## config.mk

```make
export PLATFORM = ihp-sg13g2
export DESIGN_NAME = commit_trace_buffer
export DESIGN_NICKNAME = d
export VERILOG_FILES = /design/src/rtl/commit_trace_buffer.sv
export SDC_FILE = /design/constraint.sdc
export NUM_CORES = 1
export LEC_CHECK = 0
export BUFFER_PORTS_ARGS = -buffer_cell sg13g2_buf_2
export CORE_MARGIN = 20
export CORE_UTILIZATION = 45
export CTS_BUF_LIST = sg13g2_buf_8 sg13g2_buf_16
export DETAILED_ROUTE_END_ITERATION = 10
export MAX_ROUTING_LAYER = Metal4
export SKIP_CTS_REPAIR_TIMING = 1
export SYNTH_ARGS = -nofsm -noshare
export SYNTH_HDL_FRONTEND = slang
export SYNTH_SLANG_ARGS = --single-unit
```

## constraint.sdc

```tcl
create_clock -name clk -period 3 [get_ports clk]
set_input_delay 0.3 -clock clk [delete_from_list [all_inputs] [get_ports clk]]
set_output_delay 0.3 -clock clk [all_outputs]
set_load 0.03 [all_outputs]
```

## src/rtl/commit_trace_buffer.sv

```systemverilog
// Commit trace buffer: records retired instructions into a FIFO for readout,
// tracks instruction/cycle/drop counters and a RUN/DRAIN/DONE/TIMEOUT lifecycle.
module commit_trace_buffer #(
  parameter int ADDR_W     = 16,
  parameter int DATA_W     = 16,
  parameter int DEPTH      = 16,
  parameter int CNT_W      = 32,
  parameter int WDOG_LIMIT = 100000
) (
  input  logic              clk,
  input  logic              rst,
  input  logic              restart,
  input  logic              commit_valid,
  input  logic [ADDR_W-1:0] commit_pc,
  input  logic              commit_regwrite,
  input  logic [3:0]        commit_reg,
  input  logic [DATA_W-1:0] commit_wdata,
  input  logic              commit_memread,
  input  logic              commit_memwrite,
  input  logic [ADDR_W-1:0] commit_maddr,
  input  logic [DATA_W-1:0] commit_mdata,
  input  logic              commit_halt,
  output logic              rd_valid,
  input  logic              rd_ready,
  output logic [CNT_W-1:0]  rd_inum,
  output logic [ADDR_W-1:0] rd_pc,
  output logic [2:0]        rd_kind,
  output logic [3:0]        rd_reg,
  output logic [DATA_W-1:0] rd_value,
  output logic [ADDR_W-1:0] rd_addr,
  output logic [CNT_W-1:0]  inst_count,
  output logic [CNT_W-1:0]  cycle_count,
  output logic [CNT_W-1:0]  drop_count,
  output logic              overflow,
  output logic [1:0]        state
);

  localparam int PTR_W = $clog2(DEPTH);
  localparam bit WDOG_EN = (WDOG_LIMIT != 0);
  localparam logic [CNT_W-1:0] WDOG_CNT = CNT_W'(WDOG_LIMIT);

  typedef enum logic [1:0] {S_RUN = 2'd0, S_DRAIN = 2'd1, S_DONE = 2'd2, S_TIMEOUT = 2'd3} state_e;
  typedef enum logic [2:0] {K_OTHER = 3'd0, K_REG = 3'd1, K_LOAD = 3'd2, K_STORE = 3'd3, K_HALT = 3'd4} kind_e;

  typedef struct packed {
    logic [CNT_W-1:0]  inum;
    logic [ADDR_W-1:0] pc;
    kind_e             kind;
    logic [3:0]        rreg;
    logic [DATA_W-1:0] value;
    logic [ADDR_W-1:0] addr;
  } entry_t;

  function automatic logic [CNT_W-1:0] sat_inc(input logic [CNT_W-1:0] v);
    return (&v) ? v : v + CNT_W'(1);
  endfunction

  state_e            state_q, state_d;
  logic [PTR_W:0]    wr_ptr_q, wr_ptr_d, rd_ptr_q, rd_ptr_d;
  logic [CNT_W-1:0]  inst_q, inst_d, cyc_q, cyc_d, drop_q, drop_d;
  logic              ovf_q, ovf_d;
  entry_t            mem_q [DEPTH];
  entry_t            new_entry, head;
  logic              empty, full, empty_d;
  logic              accept_en, cnt_cycle;
  logic              accepting, push, pop, drop, wdog_hit;

  assign empty = (wr_ptr_q == rd_ptr_q);
  assign full  = (wr_ptr_q[PTR_W] != rd_ptr_q[PTR_W]) &&
                 (wr_ptr_q[PTR_W-1:0] == rd_ptr_q[PTR_W-1:0]);

  assign accepting = accept_en && commit_valid && !restart;
  assign pop       = !empty && rd_ready && !restart;
  assign push      = accepting && (!full || pop);
  assign drop      = accepting && full && !pop;

  // Build the entry; fields that do not apply to the kind are forced to zero.
  always_comb begin
    // NOTE: every signal assigned in a combinational block gets a default first, so no latch can be inferred.
    new_entry      = '0;
    new_entry.inum = inst_q;
    new_entry.pc   = commit_pc;
    if (commit_halt) begin
      new_entry.kind = K_HALT;
    end else if (commit_regwrite && commit_memread) begin
      new_entry.kind  = K_LOAD;
      new_entry.rreg  = commit_reg;
      new_entry.value = commit_wdata;
      new_entry.addr  = commit_maddr;
    end else if (commit_regwrite) begin
      new_entry.kind  = K_REG;
      new_entry.rreg  = commit_reg;
      new_entry.value = commit_wdata;
    end else if (commit_memwrite) begin
      new_entry.kind  = K_STORE;
      new_entry.value = commit_mdata;
      new_entry.addr  = commit_maddr;
    end else begin
      new_entry.kind = K_OTHER;
    end
  end

  always_comb begin
    wr_ptr_d = wr_ptr_q;
    rd_ptr_d = rd_ptr_q;
    inst_d   = inst_q;
    cyc_d    = cyc_q;
    drop_d   = drop_q;
    ovf_d    = ovf_q;
    if (push)      wr_ptr_d = wr_ptr_q + 1'b1;
    if (pop)       rd_ptr_d = rd_ptr_q + 1'b1;
    if (accepting) inst_d   = sat_inc(inst_q);
    if (cnt_cycle) cyc_d    = sat_inc(cyc_q);
    if (drop) begin
      drop_d = sat_inc(drop_q);
      ovf_d  = 1'b1;
    end
    if (restart) begin
      wr_ptr_d = '0;
      rd_ptr_d = '0;
      inst_d   = '0;
      cyc_d    = '0;
      drop_d   = '0;
      ovf_d    = 1'b0;
    end
  end

  assign empty_d  = (rd_ptr_d == wr_ptr_d);
  assign wdog_hit = WDOG_EN && (cyc_d == WDOG_CNT);

  // State register.
  always_ff @(posedge clk or posedge rst) begin
    // NOTE: sequential state uses non-blocking assignments so every flop samples pre-edge values.
    if (rst)          state_q <= S_RUN;
    else if (restart) state_q <= S_RUN;
    else              state_q <= state_d;
  end

  // Next state: a halt commit takes priority over a watchdog expiry on the same edge.
  always_comb begin
    state_d = state_q;
    case (state_q)
      S_RUN: begin
        if (accepting && commit_halt) state_d = S_DRAIN;
        else if (wdog_hit)            state_d = S_TIMEOUT;
      end
      S_DRAIN:   if (empty_d) state_d = S_DONE;
      S_DONE:    state_d = S_DONE;
      S_TIMEOUT: state_d = S_TIMEOUT;
      default:   state_d = S_RUN;
    endcase
  end

  // State-decoded controls.
  always_comb begin
    accept_en = 1'b0;
    cnt_cycle = 1'b0;
    case (state_q)
      S_RUN: begin
        accept_en = 1'b1;
        cnt_cycle = 1'b1;
      end
      S_DRAIN: cnt_cycle = 1'b1;
      default: ;
    endcase
  end

  always_ff @(posedge clk or posedge rst) begin
    if (rst) begin
      wr_ptr_q <= '0;
      rd_ptr_q <= '0;
      inst_q   <= '0;
      cyc_q    <= '0;
      drop_q   <= '0;
      ovf_q    <= 1'b0;
    end else begin
      wr_ptr_q <= wr_ptr_d;
      rd_ptr_q <= rd_ptr_d;
      inst_q   <= inst_d;
      cyc_q    <= cyc_d;
      drop_q   <= drop_d;
      ovf_q    <= ovf_d;
    end
  end

  // NOTE: storage is deliberately not reset; stale contents are never visible because the outputs are masked while empty.
  always_ff @(posedge clk) begin
    if (push) mem_q[wr_ptr_q[PTR_W-1:0]] <= new_entry;
  end

  assign head     = empty ? '0 : mem_q[rd_ptr_q[PTR_W-1:0]];
  assign rd_valid = !empty;
  assign rd_inum  = head.inum;
  assign rd_pc    = head.pc;
  assign rd_kind  = head.kind;
  assign rd_reg   = head.rreg;
  assign rd_value = head.value;
  assign rd_addr  = head.addr;

  assign inst_count  = inst_q;
  assign cycle_count = cyc_q;
  assign drop_count  = drop_q;
  assign overflow    = ovf_q;
  assign state       = state_q;

endmodule
```

After elaboration in Yosys (flattened, before gate mapping)
Memories as Yosys holds them, arrays and structs flattened.
Cells that the tools add are included.
{"block": "op_classes", "bitwise_logic": 0, "n_eq_ne": 12, "mux": 34, "add_sub_neg": 5, "reduce_logical": 25, "n_div": 0, "multipliers": 0, "order_cmp": 0, "shift": 0}
{"op": "$mux W32", "count": 10}
{"op": "$add A32 B1 Y32 const B", "count": 3}
{"op": "$reduce_and A32 Y1", "count": 3}
{"op": "$mux W87", "count": 1}
{"op": "$mux W39", "count": 1}
{"op": "$mux W36", "count": 1}
{"op": "$eq A32 B17 Y1 const B", "count": 1}
{"op": "$mux W16", "count": 2}
{"op": "$mux W5", "count": 4}
{"op": "$add A5 B1 Y5 const B", "count": 2}
{"op": "$eq A5 B5 Y1", "count": 2}
{"op": "$logic_and A1 B1 Y1", "count": 10}
{"op": "$mux W2", "count": 5}
{"op": "$pmux W2 S4", "count": 1}
{"op": "$mux W1", "count": 6}
{"op": "$mux W3", "count": 2}
{"op": "$reduce_and A2 Y1", "count": 3}
{"op": "$eq A2 B2 Y1 const B", "count": 2}
{"op": "$eq A4 B4 Y1", "count": 1}
{"op": "$logic_not A1 Y1", "count": 4}
{"op": "$mux W4", "count": 1}
{"op": "$ne A2 B2 Y1 const B", "count": 2}
{"op": "$ne A4 B4 Y1 const B", "count": 1}
{"op": "$reduce_bool A2 Y1", "count": 2}
{"op": "other kinds (6)", "count": 6}
{"block": "word_totals", "elab_cells": 84, "regBits": 109, "ram_bits": 1392, "latch_bits": 0, "mem_count": 1, "romBits": 0, "input_bits": 77}
{"name": "mem_q", "words": 16, "word_bits": 87, "rd": 1, "rd_clocked_by_memory_dff": 0, "write_ports": 1, "line": "62", "rtl": "entry_t mem_q [DEPTH];"}

Logic depth before layout (Yosys ltp)
Gate-level depths: netlist of run 1.
{"block": "logic_depth", "ltp_word": 12, "ltp_mapped": 15, "ltp_nobuf": 8}

Worst setup path before layout of run 1
OpenSTA, ideal clock, no wires.
{"block": "synth_path", "path_kind": "register to output", "startpoint": "register rd_ptr_q[2]", "endpoint": "output port rd_inum[10]", "required_time_ps": 2700, "stages_incl_launch_ff": 8, "setup_slack_ps": 1243, "arrival_ps": 1457, "path_cell_list": "dfrbpq_1 -> buf_2 -> buf_1 -> buf_1 -> buf_1 -> mux4_1 -> mux4_1 -> and2_1"}
{"block": "synth_via", "elab_chain_len": 2}
{"element": "start: declaration", "line": "59", "rtl": "logic [PTR_W:0] wr_ptr_q, wr_ptr_d, rd_ptr_q, rd_ptr_d;"}
{"element": "start signal: assignment", "line": "178", "rtl": "rd_ptr_q <= rd_ptr_d;"}
{"element": "$mem_v2 Z16 W87 or $eq A5 B5 Y1 (tied branches)"}
{"element": "$mux W87 *", "line": "191", "rtl": "assign head = empty ? '0 : mem_q[rd_ptr_q[PTR_W-1:0]];"}
{"element": "end: declaration", "line": "25", "rtl": "output logic [CNT_W-1:0] rd_inum,"}
Every way passes the cells marked *; elsewhere a longest branch is shown, timed or not.

Worst setup path in the final report of run 1
{"block": "layout_path", "startpoint": "register rd_ptr_q[2]", "endpoint": "output port rd_reg[0]"}
{"block": "layout_via", "elab_chain_len": 2}
{"element": "$mem_v2 Z16 W87 or $eq A5 B5 Y1 (tied branches)"}
{"element": "$mux W87 *", "line": "191"}
{"element": "end: declaration", "line": "28", "rtl": "output logic [3:0] rd_reg,"}
Marks and branches as above.

==> summary.md, run 1 <==
| Metric | Value |
|---|---|
| Drt pass-1 iters | `5` |
| CP Launch Type | `flop` |
| Critical Path Sink Type | `output pin` |
| RSZ-0062 raised after global routing | `no` |
| Final max-slew violation count | `0` |
| Syn Inst Count | `about 5400` |
| CTS max path bufs | `4` |
| Root Driver | `buf_16` |
| Final Cycle Share | `0.919` |
| Mapped Area | `around 0.13 mm²` |
| Final Core Density | `0.534` |
| Min-delay worst type | `primary input to flop` |
| Max_cap viols | `0` |
| Row cnt | `140` |
| Pwr Total | `slightly below 50 mW` |
| Register area share after synthesis | `0.573` |
| Vias per std cell | `between 5 and 6` |
| DRC viols | `0` |
| CTS tree | `done` |
| Total wire length | `around 250 mm` |
| CP required | `between 2 and 3 ns` |
| Worst-case reg-to-reg path depth | `9` |
| Final setup margin | `roughly 0.24 ns` |
| Final Setup Violations | `0` |
| Number of I/O pins | `around 260` |
| Metal4 routed WL | `~3.7 mm` |
| Cell Pwr Density | `329 mW/mm²` |
| CTS sink count | `between 1500 and 2000` |
| First-pass GRT wire length | `~370 mm` |
| Final RePlAce weighted congestion | `0.592` |
| FMAX | `~0.36 GHz` |
| Tightest Pin Transition | `about 0.66 ns` |
| Pre-CTS WS | `0.527 ns` |
| Leakage Power | `between 9000 and 10000 nW` |
| Dpl cell area | `around 0.14 mm²` |
| Clk_skew | `0.0126 ns` |
| Gate power share | `0.072` |
| Skew-Pair Late Insertion Delay | `0.44 ns` |
| Pin count of the biggest net entering global routing | `17` |
| Hold path depth | `3` |
| Synth area leader | `dfrbpq_1` |
| Reg2Reg Setup Slack | `around 0.55 ns` |
| Wirelength per Cell | `around 33 µm` |
| Share of cells above drive strength 1 | `0.0876` |
| Clock network power share | `0.358` |
| Flop pwr share | `0.570` |
| Port Buffers | `approximately 260` |
| DP HPWL | `187 mm` |
| Number of global-route vias before repair | `about 48000` |
| Final net count | `between 7000 and 8000` |
| Hold Vio Cnt, Final | `0` |
| Hold Slack | `between 0.09 and 0.1 ns` |
| H-tree depth | `5` |
| Net Sw Frac | `0.164` |
| Register bit total from synthesis | `roughly 1500` |
| Final non-filler cell total | `~7400` |
| Post-DRT Antenna Nets | `0` |
| Setup CP Type | `flop to output pin` |
| DR vias | `between 40000 and 50000` |
| Max-fanout violation count | `1` |
| Min Clock Period, post-route | `approximately 2.8 ns` |
| Max_slew headroom | `0.736` |
| Mean area per synthesized cell | `24.0 µm²` |
| WL Metal2 | `130 mm` |
| Core Footprint | `between 0.2 and 0.3 mm²` |
| Peak VDD IR | `approximately 0.0083 V` |
| Die Width | `approximately 570 µm` |
| Yosys cell types | `36` |
| Initial Util | `0.455` |
| Fill count | `roughly 14000` |
| Die H | `roughly 570 µm` |
| Arr. time, crit path | `between 2 and 2.5 ns` |
| Area growth from synthesis to layout | `17.6%` |
| Multi-input gate area | `approximately 0.047 mm²` |
| CTS Buf Count | `around 240` |
| Routed Metal3 length | `113 mm` |
| Sw power | `around 8 mW` |
| Grt ovf | `0` |
| Syn. warnings | `1` |
| Outcome | `finished, violations left` |
| Tap Count | `0` |
| Antenna violations before repair | `2` |
| DRT iter0 DRCs | `between 1500 and 2000` |
| Setup TNS | `0 ns` |
| Failing checks | `max-fanout violations` |
| Top post-synthesis cells by area | `dfrbpq_1, mux4_1, mux2_1` |
| Dpl cells | `between 7000 and 8000` |
| Design Area, Final | `0.151 mm²` |
| Post-synth top area share | `0.573` |
| Clock transition at path regs | `~0.020 ns` |
| Register area | `between 0.07 and 0.08 mm²` |
| GR Util All Layers | `0.130` |
| Internal Power | `~41 mW` |
| Critical Path Fanout Max | `8` |
| Die area | `approximately 0.33 mm²` |
## power groups by stage
stage	registers [mW]	logic (mW)	clock network, mW
2_1_floorplan	28.4	2.64	0
3_3_place_gp	28.5	3.54	0
3_5_place_dp	28.5	3.56	0
4_1_cts	28.3	3.59	17.9
5_1_grt	28.3	3.90	18.6
6_report	28.3	3.57	17.8
## cells in the final DEF (no fill, tap or decap), types with 19 or more instances in the layout
cell type,n
a21oi_1,39
and2_1,107
buf_1,661
buf_16,241
buf_2,364
buf_4,22
dfrbpq_1,1501
dlygate4sd3_1,20
inv_1,34
mux2_1,742
mux4_1,435
nand2_1,731
nand3_1,37
nand4_1,32
nor2_1,110
nor3_1,19
o21ai_1,673
tiehi,1392
xnor2_1,54
xor2_1,43
## flip-flops by register name, summed over array words and instances (netlist names)
register and cells:
mem_q 1392, cycle_count 32, drop_count 32, inst_count 32
rd_ptr_q 5, wr_ptr_q 5, state 2, overflow 1
## cell type report
type / count / share of cell area
Clock buffer: 242 / 0.0726
Sequential cell: 1501 / 0.487
Timing Repair Buffer: 1071 / 0.0586
Multi-Input combinational cell: 3145 / 0.314
Inverter: 34 / 0.00123
Tie cell: 1392 / 0.0669
Antenna cell: 1 / 0.0000361
## synth_stat cells
cell,instances
a21o_1,4
a221oi_1,6
and3_1,18
buf_4,103
xor2_1,43
a21oi_1,39
xnor2_1,54
buf_8,95
nor3_1,19
nor4_2,5
nand3b_1,1
nor2_2,2
nor2b_1,9
nand3_1,37
o21ai_1,673
inv_1,34
and4_1,16
tiehi,1
buf_1,358
a22oi_1,18
a21oi_2,2
nor3_2,4
nand2_1,732
or4_1,3
mux4_1,435
nor4_1,8
nand4_1,32
buf_2,113
dfrbpq_1,1501
or2_1,13
nor2b_2,1
nand2b_1,10
and2_1,107
or3_1,2
mux2_1,742
nor2_1,110
## path summary, 6_finish.rpt
| path | from | endpoint |
|---|---|---|
| worst max-delay path | rd_ptr_q[2] | rd_reg[0] |
| worst min-delay path | commit_maddr[4] | mem_q[0][4] |
| worst max register to register | state[1] | state[1] |
| worst min register to register | mem_q[6][3] | mem_q[6][3] |
| max in group asynchronous | rst | rd_ptr_q[3] |
| min in group asynchronous | rst | drop_count[25] |
## logic make-up after synthesis
family / share of synthesized area
compound gates: 0.0531
xor+xnor: 0.0110
buf+inv: 0.0587
flops: 0.573
mux: 0.234
other cells: 0.0000565
simple gates: 0.0706
## layer usage
metal,global-route usage,part of all wire
Metal2,0.221,0.53
Metal5,-,0
Metal4,0.000896,0.015
Metal3,0.160,0.46
## critical path, stage by stage, from the launching register on
cell and delay [ns]:
dfrbpq_1 0.31, buf_2 0.26, buf_1 0.32, buf_1 0.35
mux4_1 0.30, mux4_1 0.23, and2_1 0.13, buf_2 0.12
No activity file was read; power rests on OpenSTA's default activity.
==> run 2: changes to the inputs <==
--- a/config.mk
+++ b/config.mk
@@ -7,10 +7,11 @@
 export LEC_CHECK = 0
 export BUFFER_PORTS_ARGS = -buffer_cell sg13g2_buf_2
 export CORE_MARGIN = 20
-export CORE_UTILIZATION = 45
+export CORE_UTILIZATION = 60
 export CTS_BUF_LIST = sg13g2_buf_8 sg13g2_buf_16
 export DETAILED_ROUTE_END_ITERATION = 10
 export MAX_ROUTING_LAYER = Metal4
+export PLACE_DENSITY = 0.81
 export SKIP_CTS_REPAIR_TIMING = 1
 export SYNTH_ARGS = -nofsm -noshare
 export SYNTH_HDL_FRONTEND = slang
==> run 2 against run 1 <==
The run still ends with max-fanout violations unresolved. Hold slack worse by 0.0039 ns. Die area down 23%. Via count increased by 2.6%. Non-clock buffer count decreased by 29. Final cell count decreased by 0.39%. Clock skew shrank 0.0035 ns. Fmax shrank 4.2%. Combinational power about the same. First-iteration DRC count increased by 26%. Register-to-register slack got worse by 0.23 ns. Power hardly changed. Final area fell by 0.30%.
==> summary.md, run 2 (same netlist as run 1, synthesis figures left out) <==
| Metric | Value |
|---|---|
| Outcome | `finished, violations left` |
| Failing checks | `max-fanout violations` |
| Total wire length | `around 240 mm` |
| CTS tree | `done` |
| Design Area, Final | `0.151 mm²` |
| DR vias | `between 40000 and 50000` |
| DRT iter0 DRCs | `2272` |
| Tap Count | `0` |
| Row cnt | `about 120` |
| Skew-Pair Late Insertion Delay | `0.43 ns` |
| Port Buffers | `around 260` |
| Vias per std cell | `6.17` |
| Number of flip-flops under the largest register name | `1392` |
| Peak VDD IR | `between 0.02 and 0.03 V` |
| Initial Util | `0.607` |
| Post-DRT Antenna Nets | `0` |
| Number of I/O pins | `between 200 and 300` |
| Setup CP Type | `flop to output pin` |
| Final max-slew violation count | `0` |
| Pre-CTS WS | `between 0.4 and 0.5 ns` |
| Max-fanout violation count | `1` |
| CTS max path bufs | `4` |
| H-tree depth | `5` |
| Die Width | `roughly 500 µm` |
| Critical Path Fanout Max | `8` |
| Crit-path slowest cell | `buf_1` |
| Area growth from synthesis to layout | `17.2%` |
| Hold Vio Cnt, Final | `0` |
| RSZ-0062 raised after global routing | `yes` |
| Final Cycle Share | `0.959` |
| Critical Path Sink Type | `output pin` |
| CTS sink count | `1501` |
| Dpl cells | `between 7000 and 8000` |
| Fill count | `~8500` |
| Die area | `about 0.25 mm²` |
| Grt ovf | `0` |
| CP Launch Type | `flop` |
| First-pass GRT wire length | `about 370 mm` |
| Die H | `roughly 500 µm` |
| CTS Buf Count | `roughly 240` |
| FMAX | `approximately 0.35 GHz` |
| CP max stage delay | `around 0.41 ns` |
| Arr. time, crit path | `between 2 and 3 ns` |
| Pwr Total | `a little under 50 mW` |
| GR Util All Layers | `0.167` |
| Most used cell, CP | `buf_1` |
| Antenna violations before repair | `1` |
| Max_cap viols | `0` |
| Clock transition at path regs | `approximately 0.020 ns` |
| Hold Slack | `approximately 0.096 ns` |
| Final Setup Violations | `0` |
| Most frequent cells in the layout | `dfrbpq_1, tiehi, mux2_1` |
| Final setup margin | `between 0.1 and 0.15 ns` |
| Routed Metal3 length | `106 mm` |
| Clk_skew | `roughly 0.0091 ns` |
| Drt pass-1 iters | `5` |
| Share of cells above drive strength 1 | `0.0818` |
| Core Footprint | `~0.21 mm²` |
| Final RePlAce weighted congestion | `0.607` |
| Tightest Pin Transition | `between 0.6 and 0.7 ns` |
| DRC viols | `0` |
| Number of global-route vias before repair | `47900` |
| DP HPWL | `approximately 180 mm` |
| Leakage Power | `a little under 5000 nW` |
| Chain of cells forming the critical path | `buf_1 > buf_1 > buf_1 > mux4_1 > mux4_1 > and2_1 > buf_2` |
| Max_slew headroom | `0.759` |
| Min Clock Period, post-route | `roughly 2.9 ns` |
| Dpl cell area | `between 0.1 and 0.15 mm²` |
| Wirelength per Cell | `33.2 µm` |
| Final non-filler cell total | `between 7000 and 8000` |
| Root Driver | `buf_16` |
| Commonest non-fill, non-tap cell in the layout | `dfrbpq_1` |
| Min-delay worst type | `primary input to flop` |
| Metal4 routed WL | `approximately 6.2 mm` |
| WL Metal2 | `around 130 mm` |
| Final net count | `7430` |
| Cell Pwr Density | `329 mW/mm²` |
| CP required | `between 2 and 3 ns` |
| Pin count of the biggest net entering global routing | `17` |
-- run 2: changes by cell type in the layout (fill, tap and decap cells not counted), sizes merged --
cell / before / now
dlygate4sd3: 20 / 11
buf: 1293 / 1273
-- run 2: final timing paths --
kind / slack (ns) / startpoint / endpoint / depth (start not counted)
setup / recovery: 0.12 / rd_ptr_q[2] / rd_value[12] / 7
hold reg to reg: 0.28 / mem_q[3][3] / mem_q[3][3] / 2
max in group asynchronous: 1.88 / rst / cycle_count[19] / 5
hold / removal: 0.1 / commit_reg[2] / mem_q[8][34] / 3
setup reg to reg: 0.32 / rd_ptr_q[2] / mem_q[9][31] / 11
min in group asynchronous: 0.38 / rst / inst_count[31] / 2
-- run 2: per-stage QoR --
stage | util | setup TNS, ns
after floorplan | - | 0
after global placement | 0.659 | 0
after detailed placement | 0.659 | 0
after CTS | 0.711 | -0.282
after global routing | 0.712 | -0.325
final | 0.712 | 0
-- run 2: worst max-delay path: cells and delay by family (launching register included) --
family                 cells  cell delay, ns
multiplexers               2            0.57
flip-flops                 1            0.36
buffers and inverters      4            1.13
AND/OR/NAND/NOR            1            0.10
-- run 2: metal layers --
metal / up-vias / share of wire / global-route usage
Metal1: 23200 / - / -
Metal5: - / 0 / -
Metal4: 0 / 0.026 / 0.00295
Metal2: 21400 / 0.54 / 0.299
Metal3: 823 / 0.43 / 0.194
-- run 2: cell type report --
class / count / area (µm²) / share of cell area
Multi-Input combinational cell: 3145 / 47300 / 0.315
Sequential cell: 1501 / 73500 / 0.489
Clock buffer: 242 / 11000 / 0.0728
Tie cell: 1392 / 10100 / 0.0671
Inverter: 34 / 185 / 0.00123
Antenna cell: 1 / 5.44 / 0.0000362
Timing Repair Buffer: 1042 / 8390 / 0.0557
-- run 2: where the power goes --
| group | switching [mW] | internal (mW) |
|---|---|---|
| combinational | 1.87 | 1.71 |
| clock | 5.97 | 11.7 |
| sequential | 0.259 | 28.0 |
| total | 8.10 | 41.5 |
==> run 3: changes to the inputs <==
--- a/config.mk
+++ b/config.mk
@@ -5,6 +5,7 @@
 export SDC_FILE = /design/constraint.sdc
 export NUM_CORES = 1
 export LEC_CHECK = 0
+export ABC_AREA = 1
 export BUFFER_PORTS_ARGS = -buffer_cell sg13g2_buf_2
 export CORE_MARGIN = 20
 export CORE_UTILIZATION = 60
==> run 3 against run 2 <==
The run ends with max-fanout violations, negative setup slack unresolved. Non-clock buffer count up 430. Via count up 43%. Count of clock-buffer cells in the layout unchanged. First-iteration DRC count up 100%. Global-route usage up 3.1 points. Critical path depth up 14. Synthesized area up 3.2%. Final cell count up 45%.
==> summary.md, run 3 <==
| Metric | Value |
|---|---|
| Outcome | `finished, violations left` |
| Failing checks | `max-fanout violations, negative setup slack` |
| Tightest Pin Transition | `around 0.66 ns` |
| CTS sink count | `~1500` |
| Die area | `about 0.26 mm²` |
| Top post-synthesis cells by count | `dfrbpq_1, o21ai_1, nand2_1` |
| Pwr Total | `approximately 49 mW` |
| Crit Reg-Reg Endpoint | `inst_count[18]` |
| Hold Vio Cnt, Final | `0` |
| H-tree depth | `5` |
| Number of global-route vias before repair | `~64000` |
| Reg2reg start | `inst_count[3]` |
| Number of I/O pins | `between 200 and 300` |
| GRT Metal2 Usage | `0.361` |
| Max-fanout violation count | `1` |
| Most frequent cell after synthesis | `dfrbpq_1` |
| Grt ovf | `0` |
| Clock transition at path regs | `0.02 ns` |
| CTS Buf Count | `237` |
| Final max-slew violation count | `0` |
| Drt pass-1 iters | `6` |
| Share of cells above drive strength 1 | `0.0682` |
| Leakage Power | `roughly 4700 nW` |
| Min Clock Period, post-route | `between 3 and 4 ns` |
| Critical Path Sink Type | `flop` |
| Max_cap viols | `0` |
| DRT iter0 DRCs | `about 4600` |
| Wirelength per Cell | `about 28 µm` |
| DP HPWL | `between 200 and 250 mm` |
| Root Driver | `buf_16` |
| GR Util All Layers | `0.198` |
| RSZ-0062 raised after global routing | `yes` |
| CTS tree | `done` |
| Final RePlAce weighted congestion | `around 0.63` |
| Post-DRT Antenna Nets | `0` |
| DR vias | `between 60000 and 70000` |
| Setup CP Type | `flop to flop` |
| Final Setup Violations | `26` |
| Max_slew headroom | `0.738` |
| Register bit total from synthesis | `around 1500` |
| Die H | `around 510 µm` |
| Post-synth top area share | `0.555` |
| Syn Inst Count | `8401` |
| Syn. warnings | `1` |
| GR Util Metal4 | `0.00760` |
| Setup TNS | `-1.02 ns` |
| Mapped Area | `approximately 0.13 mm²` |
| Die Width | `approximately 510 µm` |
| Total wire length | `~300 mm` |
| Reg2Reg Setup Slack | `-0.07 ns` |
| Initial Util | `0.607` |
| Min-delay worst type | `primary input to flop` |
| Peak VDD IR | `around 0.019 V` |
| CTS max path bufs | `4` |
| Top post-synthesis cells by area | `dfrbpq_1, o21ai_1, nand3_1` |
| Final Cycle Share | `1.02` |
| Skew-Pair Late Insertion Delay | `about 0.43 ns` |
| DRC viols | `0` |
| First-pass GRT wire length | `456 mm` |
| Hold Slack | `approximately 0.12 ns` |
| Ys flop type | `dfrbpq_1` |
| Synth area leader | `dfrbpq_1` |
| GR peak layer | `Metal2` |
| Antenna violations before repair | `1` |
| Pin count of the biggest net entering global routing | `17` |
| Port Buffers | `about 260` |
| Pre-CTS WS | `-0.320 ns` |
| Arr. time, crit path | `between 3 and 4 ns` |
| Final net count | `about 11000` |
| Area growth from synthesis to layout | `20.0%` |
| Tap Count | `0` |
| CP required | `approximately 3.3 ns` |
| Number of flip-flops under the largest register name | `~1400` |
| Critical path capture point | `inst_count[18]` |
| Most frequent cells in the layout | `dfrbpq_1, tiehi, o21ai_1` |
| Commonest non-fill, non-tap cell in the layout | `dfrbpq_1` |
| CP Launch Type | `flop` |
| Diodes inserted | `0` |
| Metal3 Use GR | `0.221` |
| Vias per std cell | `between 6 and 7` |
| Clk_skew | `~0.010 ns` |
| Row cnt | `123` |
| Mean area per synthesized cell | `around 16 µm²` |
| Final setup margin | `-0.0724 ns` |
| Critical Path Fanout Max | `7` |
| Yosys cell types | `36` |
| Worst-case reg-to-reg path depth | `21` |
| FMAX | `0.325 GHz` |
| Cell Pwr Density | `307 mW/mm²` |
| Core Footprint | `0.218 mm²` |
| Register area share after synthesis | `0.555` |
| Crit path from | `inst_count[3]` |
==> run 3: per-stage QoR <==
stage | cell area (µm²) | utilization | instances
finish | 159000 | 0.729 | 10700
global route | 159000 | 0.729 | 10700
CTS | 159000 | 0.727 | 10600
detailed placement | 148000 | 0.677 | 10400
global placement | 148000 | 0.677 | 10400
floorplan | 143000 | - | 9792
==> run 3: critical path, stage by stage, from the launching register on <==
cell      delay [ns]
dfrbpq_2        0.22
inv_4           0.07
nor3_2          0.11
nand4_1         0.15
buf_4           0.12
nor3_2          0.09
nand4_1         0.14
buf_2           0.14
nor3_2          0.10
nand4_1         0.13
buf_4           0.12
nor3_2          0.09
nand4_1         0.20
nor3_2          0.16
nand4_1         0.19
nor3_2          0.20
nand3_1         0.23
nand2_2         0.13
buf_2           0.14
buf_2           0.12
nand2_1         0.06
o21ai_1         0.04
==> run 3: worst min-delay path by stage <==
| stage | from | end | slack (ns) | cells after the start |
|---|---|---|---|---|
| finish | commit_pc[8] | mem_q[14][47] | 0.12 | 3 |
| global route | commit_pc[8] | mem_q[14][47] | 0.004 | 3 |
| CTS | commit_pc[12] | mem_q[7][51] | -0.06 | 3 |
| detailed placement | mem_q[12][64] | mem_q[12][64] | 0.28 | 2 |
| global placement | mem_q[1][17] | mem_q[1][17] | 0.27 | 2 |
| floorplan | mem_q[0][16] | mem_q[0][16] | 0.27 | 2 |
==> run 3: cell type report <==
cell class / count / area (µm²)
Inverter: 457 / 2500
Tie cell: 1392 / 10100
Clock buffer: 242 / 11000
Sequential cell: 1501 / 73500
Multi-Input combinational cell: 5601 / 50200
Timing Repair Buffer: 1472 / 11800
Fill cell: 9566 / 59200
==> run 3: routing by layer <==
layer   share of wire  wire length (µm)
Metal2           0.51            153000
Metal3           0.42            126000
Metal4          0.068             20500
Metal5              0                 0
==> run 3: cells by family after synthesis <==
family	synth area share
XOR/XNOR	0.00296
multiplexers	0.0227
buffers and inverters	0.0668
AND/OR/NAND/NOR	0.209
flip-flops	0.555
AO/OA/AOI/OAI	0.144
other	0.0000548
==> run 3: where the power goes <==
group | internal [mW] | total, mW | switching, mW
Clock | 11.7 | 17.7 | 6.01
Sequential | 27.8 | 28.1 | 0.239
Combinational | 0.953 | 3.10 | 2.14
Total | 40.5 | 48.9 | 8.39
